[src/rtl/mcpu_program_sequencer.sv]
// Program store and replay sequencer feeding the 4-bit accumulator CPU.
// Optional breakpoint support: define MCPU_SEQ_BREAKPOINT_EN.
module mcpu_program_sequencer #(
    parameter int ADDR_W      = 4,
    parameter int HOLD_CYCLES = 3
) (
    input  logic              clk,
    input  logic              rst_n,
    input  logic              prog_we,
    input  logic [ADDR_W-1:0] prog_addr,
    input  logic [12:0]       prog_wdata,
    input  logic              start,
    input  logic              halt,
    input  logic              step_mode,
`ifdef MCPU_SEQ_BREAKPOINT_EN
    input  logic              bp_en,
    input  logic [ADDR_W-1:0] bp_addr,
    output logic              bp_hit,
`endif
    output logic [3:0]        cpu_opcode,
    output logic [3:0]        cpu_data,
    output logic [3:0]        cpu_addr,
    output logic              cpu_we,
    output logic              issue_valid,
    output logic              busy,
    output logic              done,
    output logic [ADDR_W-1:0] pc
);

    localparam int DEPTH = 1 << ADDR_W;
    localparam logic [3:0] OP_NOP    = 4'b1011;
    localparam logic [3:0] OP_JUMP   = 4'b1110;
    localparam logic [3:0] OP_HALT   = 4'b1111;
    localparam logic [3:0] HOLD_LAST = 4'(HOLD_CYCLES - 1);

    typedef enum logic [2:0] {
        S_IDLE,
        S_FETCH,
        S_ISSUE,
        S_PAUSE,
        S_DONE
    } state_t;

    state_t            state_q, state_d;
    state_t            dec_state;
    logic [ADDR_W-1:0] pc_q, pc_d, dec_pc;
    logic [12:0]       ir_q, ir_d;
    logic [3:0]        hold_q, hold_d;
    logic [12:0]       mem_q [DEPTH];
    logic [12:0]       fetch_w;
    logic              wr_ok;

    assign fetch_w = mem_q[pc_q];
    assign wr_ok   = (state_q == S_IDLE) || (state_q == S_PAUSE) ||
                     (state_q == S_DONE);

    // Program store is deliberately unreset; it is loaded before a run.
    always_ff @(posedge clk) begin
        if (prog_we && wr_ok) begin
            mem_q[prog_addr] <= prog_wdata;
        end
    end

    always_comb begin
        dec_state = S_ISSUE;
        dec_pc    = pc_q;
        if (fetch_w[12:9] == OP_HALT) begin
            dec_state = S_DONE;
        end else if (fetch_w[12:9] == OP_JUMP) begin
            dec_state = S_FETCH;
            dec_pc    = ADDR_W'(fetch_w[4:1]);
        end
    end

`ifdef MCPU_SEQ_BREAKPOINT_EN
    logic bp_skip_q, bp_skip_d;
    logic bp_hit_q, bp_hit_d;
    assign bp_hit = bp_hit_q;
`endif

    always_comb begin
        state_d = state_q;
        pc_d    = pc_q;
        ir_d    = ir_q;
        hold_d  = hold_q;
`ifdef MCPU_SEQ_BREAKPOINT_EN
        bp_skip_d = bp_skip_q;
        bp_hit_d  = 1'b0;
`endif
        if (halt) begin
            state_d = S_IDLE;
            hold_d  = 4'd0;
`ifdef MCPU_SEQ_BREAKPOINT_EN
            bp_skip_d = 1'b0;
`endif
        end else begin
            unique case (state_q)
                S_IDLE, S_DONE: begin
                    if (start) begin
                        state_d = S_FETCH;
                        pc_d    = '0;
`ifdef MCPU_SEQ_BREAKPOINT_EN
                        bp_skip_d = 1'b0;
`endif
                    end
                end
                S_FETCH: begin
                    ir_d   = fetch_w;
                    hold_d = 4'd0;
`ifdef MCPU_SEQ_BREAKPOINT_EN
                    if (bp_en && (pc_q == bp_addr) && !bp_skip_q) begin
                        state_d   = S_PAUSE;
                        bp_hit_d  = 1'b1;
                        bp_skip_d = 1'b1;
                    end else begin
                        state_d   = dec_state;
                        pc_d      = dec_pc;
                        bp_skip_d = 1'b0;
                    end
`else
                    state_d = dec_state;
                    pc_d    = dec_pc;
`endif
                end
                S_ISSUE: begin
                    if (hold_q == HOLD_LAST) begin
                        hold_d  = 4'd0;
                        pc_d    = pc_q + ADDR_W'(1);
                        state_d = step_mode ? S_PAUSE : S_FETCH;
                    end else begin
                        hold_d = hold_q + 4'd1;
                    end
                end
                S_PAUSE: begin
                    if (start) begin
                        state_d = S_FETCH;
                    end
                end
                default: state_d = S_IDLE;
            endcase
        end
    end

    always_ff @(posedge clk or negedge rst_n) begin
        if (!rst_n) begin
            state_q <= S_IDLE;
            pc_q    <= '0;
            ir_q    <= '0;
            hold_q  <= 4'd0;
        end else begin
            state_q <= state_d;
            pc_q    <= pc_d;
            ir_q    <= ir_d;
            hold_q  <= hold_d;
        end
    end

`ifdef MCPU_SEQ_BREAKPOINT_EN
    always_ff @(posedge clk or negedge rst_n) begin
        if (!rst_n) begin
            bp_skip_q <= 1'b0;
            bp_hit_q  <= 1'b0;
        end else begin
            bp_skip_q <= bp_skip_d;
            bp_hit_q  <= bp_hit_d;
        end
    end
`endif

    // Outputs decode straight from state so async reset clears them at once.
    always_comb begin
        cpu_opcode  = OP_NOP;
        cpu_data    = 4'd0;
        cpu_addr    = 4'd0;
        cpu_we      = 1'b0;
        issue_valid = 1'b0;
        if (state_q == S_ISSUE) begin
            cpu_opcode  = ir_q[12:9];
            cpu_data    = ir_q[8:5];
            cpu_addr    = ir_q[4:1];
            cpu_we      = ir_q[0];
            issue_valid = 1'b1;
        end
    end

    assign busy = (state_q == S_FETCH) || (state_q == S_ISSUE) ||
                  (state_q == S_PAUSE);
    assign done = (state_q == S_DONE);
    assign pc   = pc_q;

endmodule
[config.mk]
export PLATFORM = ihp-sg13g2
export DESIGN_NAME = mcpu_program_sequencer
export DESIGN_NICKNAME = d
export VERILOG_FILES = /design/src/rtl/mcpu_program_sequencer.sv
export SDC_FILE = /design/constraint.sdc
export NUM_CORES = 1
export LEC_CHECK = 0
export BUFFER_PORTS_ARGS = -buffer_cell sg13g2_buf_2
export CORE_ASPECT_RATIO = 0.7
export CORE_MARGIN = 30
export CORE_UTILIZATION = 45
export DETAILED_ROUTE_END_ITERATION = 10
export GPL_ROUTABILITY_DRIVEN = 0
export PLACE_DENSITY_LB_ADDON = 0.2
export RECOVER_POWER = 50
export SLEW_MARGIN = 25
export SYNTH_ARGS = -nofsm -noshare
export SYNTH_HDL_FRONTEND = slang
export SYNTH_SLANG_ARGS = --single-unit
[constraint.sdc]
create_clock -name clk -period 4.2 [get_ports clk]
set_input_delay 0.42 -clock clk [delete_from_list [all_inputs] [get_ports clk]]
set_output_delay 0.42 -clock clk [all_outputs]
set_load 0.005 [all_outputs]
==> results.cfg, run 1 <==
[status]
status = finished clean

[floorplan]
die_h_um = 237
coreArea_um2 = 43900
die_w_um = 313
initial_core_util = 0.460
n_tap_cell = 0
rows = 46
ios = 43
dieArea_um2 = 74300

[hold_path]
hold_path.class = flop to flop
min_path_cells = 2
min_from = ir_q[9]
hold_end = ir_q[9]

[worst_setup_path]
setup.worst_path.start_class = flop
timing.rr.end = mem_q[2][5]
cp.required_ns = 4.37
cp_slowest_cell = nor3_1
rr_worst_depth = 6
cp_num_buf_inv = 1
worstSetupEndpointType = flop
reg2reg_slack_ns = 1.87
reg2reg_from = state_q[0]
path_max_fanout = 8
path_class = flop to flop
crit_chain = nand3b_1 > a21oi_1 > nand2b_1 > nor3_1 > buf_1 > mux2_1
cpPeakStageDelay_ns = 0.75
worstPathArrival_ns = 2.50
critPathTopFamily = simple AND/OR/NAND/NOR gates

[clock_tree]
cts_setup_buffers = 0
clkSinkCount = 232
cts-root-buf = buf_8
clockBufferDepth = 3
cts_buffers = 38
clk_pin_slew_ns = 0.03
cts_resized = 0
cts_tree = built
clock_latency_ns = 0.30
postCtsHoldBufs = 0
h-tree-depth = 3

[pwr]
p_comb_frac = 0.239
clkPwrFrac = 0.218
seq_power_share = 0.543
ir_drop_mv = 3.00
p_leak_nw = 1450
intPower_mw = 6.97
p_switching_mw = 1.85
p_sw_frac = 0.210
totalPowerFinal_mw = 8.82
power.density_nw_per_um2 = 379

[finish]
layout.nets = 1072
antenna_cells = 0
syn2layout_area_growth_pct = 15.3
fillCellCount = 2247
ff_latch_area_um2 = 11400
multi_input_area_um2 = 7740
drive_above_1_share = 0.0790
final_cell_mix = mux2_1, dfrbpq_1, tiehi

[drt]
drt_iter0_drc = 196
wl_per_cell_um = 35.3
wl_um = 37100
first_pass_iters = 4
num_vias = 6390
wl_metal2_um = 17100
detail-route-antenna-nets = 0
wl_metal3_um = 19800
wl_metal4_um = 174
drc = 0
via_per_inst = 6.09

[place]
place_ws_ns = 2.03
numPortBuffers = 42
dp_hpwl_um = 27700

[timing]
finalSetupTns_ns = 0
finalMaxSlewViolations = 0
max_freq_mhz = 430
postLayoutSetupSlackWorst_ns = 1.87
hold_viol = 0
fanout_violations = 0
skew_ns = 0.00981
relSlewSlack = 0.632
rsz0062_at_grt = false
setup_viol = 0
tightest_slew_ns = 0.922
fin_crit_ns = 2.33
period_share = 0.554

[grt]
grt_max_degree = 9
overflow = 0
grt_use_total = 0.0662
antenna_found_initial = 0
grt_pass1_vias = 7128
grt_first_pass_wirelength_um = 55000

[synthesis]
synth_seq_cells = 232
yosysUniqueCellTypes = 36
seq_area_frac_synth = 0.563
syn-instance-count = 764
avgSynthCellArea_um2 = 26.4
synth_area_um2 = 20200
synth_warnings = 1

[flow_run]
cap_violations = 0
## worst reg2reg max path, delay by kind of cell (launching register included)
| kind | cells | stage delay, ns |
|---|---|---|
| and+or+nand+nor | 3 | 1.08 |
| muxes | 1 | 0.24 |
| AOI/OAI and AO/OA | 1 | 0.20 |
| DFF | 1 | 0.25 |
| buffers and inverters | 1 | 0.44 |
## state kept, by name (all words and copies together), names as in the netlist
register,count
state_q,3
pc,4
mem_q,208
hold_q,4
ir_q,13
## power by group through the flow
stage | clock, mW | sequential, mW | combinational (mW)
6_report | 1.92 | 4.79 | 2.11
5_1_grt | 2.02 | 4.87 | 2.28
4_1_cts | 1.94 | 4.80 | 2.13
3_5_place_dp | 0 | 4.82 | 2.12
3_3_place_gp | 0 | 4.82 | 2.10
2_1_floorplan | 0 | 4.65 | 1.77
## metrics by stage
stage          hold slack, ns   util  cell area [um^2]  std cells
6_report                0.307  0.530             23300       1050
5_1_grt                 0.292  0.530             23300       1050
4_1_cts                 0.289  0.532             23400       1050
3_5_place_dp            0.305  0.494             21700       1009
3_3_place_gp            0.297  0.494             21700       1009
2_1_floorplan           0.280      -             21700        971
## how the worst max path moves through the flow
stage / from / to / cells after the start
floorplan: pc[0] / pc[2] / 9
global placement: pc[2] / pc[2] / 8
detailed placement: pc[2] / pc[2] / 8
global route: state_q[0] / mem_q[0][8] / 6
finish: state_q[0] / mem_q[2][5] / 6
CTS: pc[2] / pc[2] / 8
## cell type report
| type | instances | area share |
|---|---|---|
| Clock buffer | 41 | 0.0715 |
| Inverter | 13 | 0.00304 |
| Multi-Input combinational cell | 438 | 0.333 |
| Sequential cell | 232 | 0.488 |
| Tie cell | 208 | 0.0649 |
| Timing Repair Buffer | 118 | 0.0396 |
## cells by family after synthesis
family	share of synthesized area
other	0.000360
and+or+nand+nor	0.0540
DFF	0.563
AOI/OAI and AO/OA	0.0168
buffers and inverters	0.0497
muxes	0.316
## synth_stat cells
master    count  area (um^2)
a21o_2        1         14.5
a21oi_1      14          127
a21oi_2       1         14.5
a221oi_1      2         29.0
a22oi_1       5         54.2
and2_1       13          118
and3_1        1         12.7
and4_1        3         43.5
buf_1        38          276
buf_16        3          136
buf_2        17          154
buf_4        17          247
buf_8         5          118
dfrbpq_1    232        11400
inv_1        12         65.3
inv_2         1         7.26
mux2_1      232         4210
mux4_1       57         2170
nand2_1      20          145
nand2_2       8         87.1
nand2b_1      4         36.3
nand2b_2      1         14.5
nand3_1       9         81.6
nand3b_1      3         38.1
nand4_1       5         54.4
nor2_1       17          123
nor2_2        2         21.8
nor2b_1       9         81.6
nor2b_2       1         12.7
nor3_1        6         54.4
nor3_2        4         65.3
nor4_2        1         21.8
o21ai_1      11         99.8
or2_1         7         63.5
or4_1         1         14.5
tiehi         1         7.26
## routing by layer
metal	GRT usage	vias to the layer above
Metal1	-	3377
Metal2	0.135	2973
Metal3	0.129	38
Metal4	0	2
Metal5	0	-
(Power assumes the default switching activity.)
==> inputs of run 2 (changes only) <==
- ABC_AREA: default -> 1
- clock period: 4.2 -> 2.4 ns (I/O delays scaled with it)
==> results.cfg, run 2 <==
[status]
status = finished clean

[pwr]
p_switching_mw = 3.62
p_comb_frac = 0.208
p_leak_nw = 1470
clkPwrFrac = 0.226
intPower_mw = 11.3
p_sw_frac = 0.242
power.density_nw_per_um2 = 626
seq_power_share = 0.566
ir_drop_mv = 24.0

[worst_setup_path]
path_max_fanout = 8
setup.worst_path.start_class = flop
path_class = flop to flop
worstSetupEndpointType = flop
worstPathArrival_ns = 2.21
cp.required_ns = 2.58

[place]
numPortBuffers = 42
dp_hpwl_um = 34400
placed_area_um2 = 22300

[drt]
detail-route-antenna-nets = 0
wl_um = 44500
drc = 0
wl_per_cell_um = 27.7
wl_metal4_um = 1000
wl_metal2_um = 20200
wl_metal3_um = 23200
via_per_inst = 5.74
drt_iter0_drc = 368
num_vias = 9211
first_pass_iters = 5

[finish]
drive_above_1_share = 0.0698
largest_reg_flops = 208
top_regs = mem_q (208), ir_q (13)
syn2layout_area_growth_pct = 15.0
regMostFlops = mem_q
layout.nets = 1627
final_cell_mix = nand2_1, o21ai_1, dfrbpq_1
antenna_cells = 0
final_common_cell = nand2_1
final_cell_area_um2 = 23900
fillCellCount = 2638

[synthesis]
seq_area_frac_synth = 0.548
synth_comb_area_leader = simple AND/OR/NAND/NOR gates
synthTopCellsByCount = nand2_1, o21ai_1, dfrbpq_1, nand3_1, nand2b_1
synth_mux_area_frac = 0
post-synth-top-count-cell = nand2_1
synth_top_cell_by_area = dfrbpq_1
synth_area_um2 = 20700
synth_flop_cell = dfrbpq_1
synth_xor_area_frac = 0.000700
synth_area_leaders = dfrbpq_1, nand2_1, o21ai_1
synth_warnings = 1
yosys.area_share.simple = 0.229
yosysUniqueCellTypes = 32
avgSynthCellArea_um2 = 16.2
synth_seq_cells = 232
synth_top_area_frac = 0.548
syn-instance-count = 1280
synth_compound_area_frac = 0.139

[clock_tree]
cts_buffers = 38
cts_tree = built
clk_pin_slew_ns = 0.03
clock_latency_ns = 0.30
postCtsHoldBufs = 0
clockBufferDepth = 3
cts-root-buf = buf_8
h-tree-depth = 3
cts_resized = 0
cts_setup_buffers = 0
clkSinkCount = 232

[timing]
skew_ns = 0.00753
finalSetupTns_ns = 0
hold_viol = 0
rsz0062_at_grt = false
setup_viol = 0
fin_crit_ns = 2.04
max_freq_mhz = 491
period_share = 0.848
finalMaxSlewViolations = 0
fanout_violations = 0
relSlewSlack = 0.793
tightest_slew_ns = 0.520

[grt]
grt_use_total = 0.0759
overflow = 0
antenna_found_initial = 0
grt_pass1_vias = 9368
grt_max_degree = 9
grt_first_pass_wirelength_um = 66200

[floorplan]
dieArea_um2 = 75900
n_tap_cell = 0
initial_core_util = 0.456
die_h_um = 240
ios = 43
rows = 47
die_w_um = 317
coreArea_um2 = 45500

[flow_run]
cap_violations = 0

[hold_path]
hold_path.class = input port to flop
[run 2: cell types whose count changed in the layout (fill, tap and decap cells not counted), moves of 33 or more]
| cell | delta |
|---|---|
| nand2_1 | +286 |
| mux2_1 | -232 |
| o21ai_1 | +222 |
| nand3_1 | +97 |
| nand2b_1 | +80 |
| mux4_1 | -57 |
| buf_1 | +56 |
| inv_1 | +36 |
| a21oi_1 | +33 |
[run 2: cell type report]
cell class	instances	area (um^2)	area share
repair buffers	179	1380	0.0578
multi-input cells	891	7620	0.319
tie cells	208	1510	0.0633
flip-flops and latches	232	11400	0.476
clock buffers	41	1660	0.0697
inverters	54	321	0.0135
[run 2: worst max-delay path: stages, from the launching register on]
cell      delay [ns]
dfrbpq_1        0.26
buf_1           0.21
nand2_2         0.10
inv_1           0.16
buf_1           0.14
buf_1           0.18
a21oi_1         0.10
nand3_1         0.05
nand2_1         0.11
nor2_1          0.13
nor2_1          0.08
nand3_1         0.07
nand2_2         0.10
nand2_2         0.10
nand2_2         0.07
nand2_2         0.04
[run 2: final timing paths]
path                                end  depth (start not counted)  slack [ns]          start
max reg2reg                       pc[0]                         15        0.36          pc[1]
min reg2reg                mem_q[13][4]                          2        0.28   mem_q[13][4]
max in group asynchronous         pc[2]                          3        1.57          rst_n
max                               pc[0]                         15        0.36          pc[1]
min in group asynchronous     hold_q[2]                          1        0.22          rst_n
min                        mem_q[15][1]                          3        0.15  prog_wdata[1]
[run 2: cells by family (layout without fill, tap and decap cells)]
kind of cell,after synthesis,in the layout
AND/OR/NAND/NOR,582,582
AO/OA/AOI/OAI,308,308
flip-flops,232,232
buffers and inverters,156,274
other,1,208
XOR/XNOR,1,1
[run 2: power groups by stage]
stage	Clock, mW	Combinational (mW)	Sequential (mW)
2_1_floorplan	0	2.37	8.28
3_5_place_dp	0	3.09	8.50
5_1_grt	3.53	3.49	8.59
6_report	3.37	3.11	8.46
3_3_place_gp	0	3.02	8.48
4_1_cts	3.40	3.11	8.46
[run 2: per-layer routing]
metal | GRT usage | vias to the layer above | share of wire
Metal2 | 0.156 | 4201 | 0.46
Metal3 | 0.147 | 165 | 0.52
Metal4 | 0.000503 | 2 | 0.023
Metal5 | 0 | - | 0
Metal1 | - | 4843 | -
[run 2: through the flow]
step	hold slack (ns)	total power [mW]	std cells	utilization	setup WS (ns)
2_1_floorplan	0.265	10.7	1487	-	1.12
3_3_place_gp	0.275	11.5	1564	0.489	0.567
3_5_place_dp	0.279	11.6	1564	0.489	0.491
4_1_cts	0.129	15.0	1605	0.525	0.469
5_1_grt	0.138	15.6	1605	0.524	0.166
6_report	0.152	14.9	1605	0.524	0.364
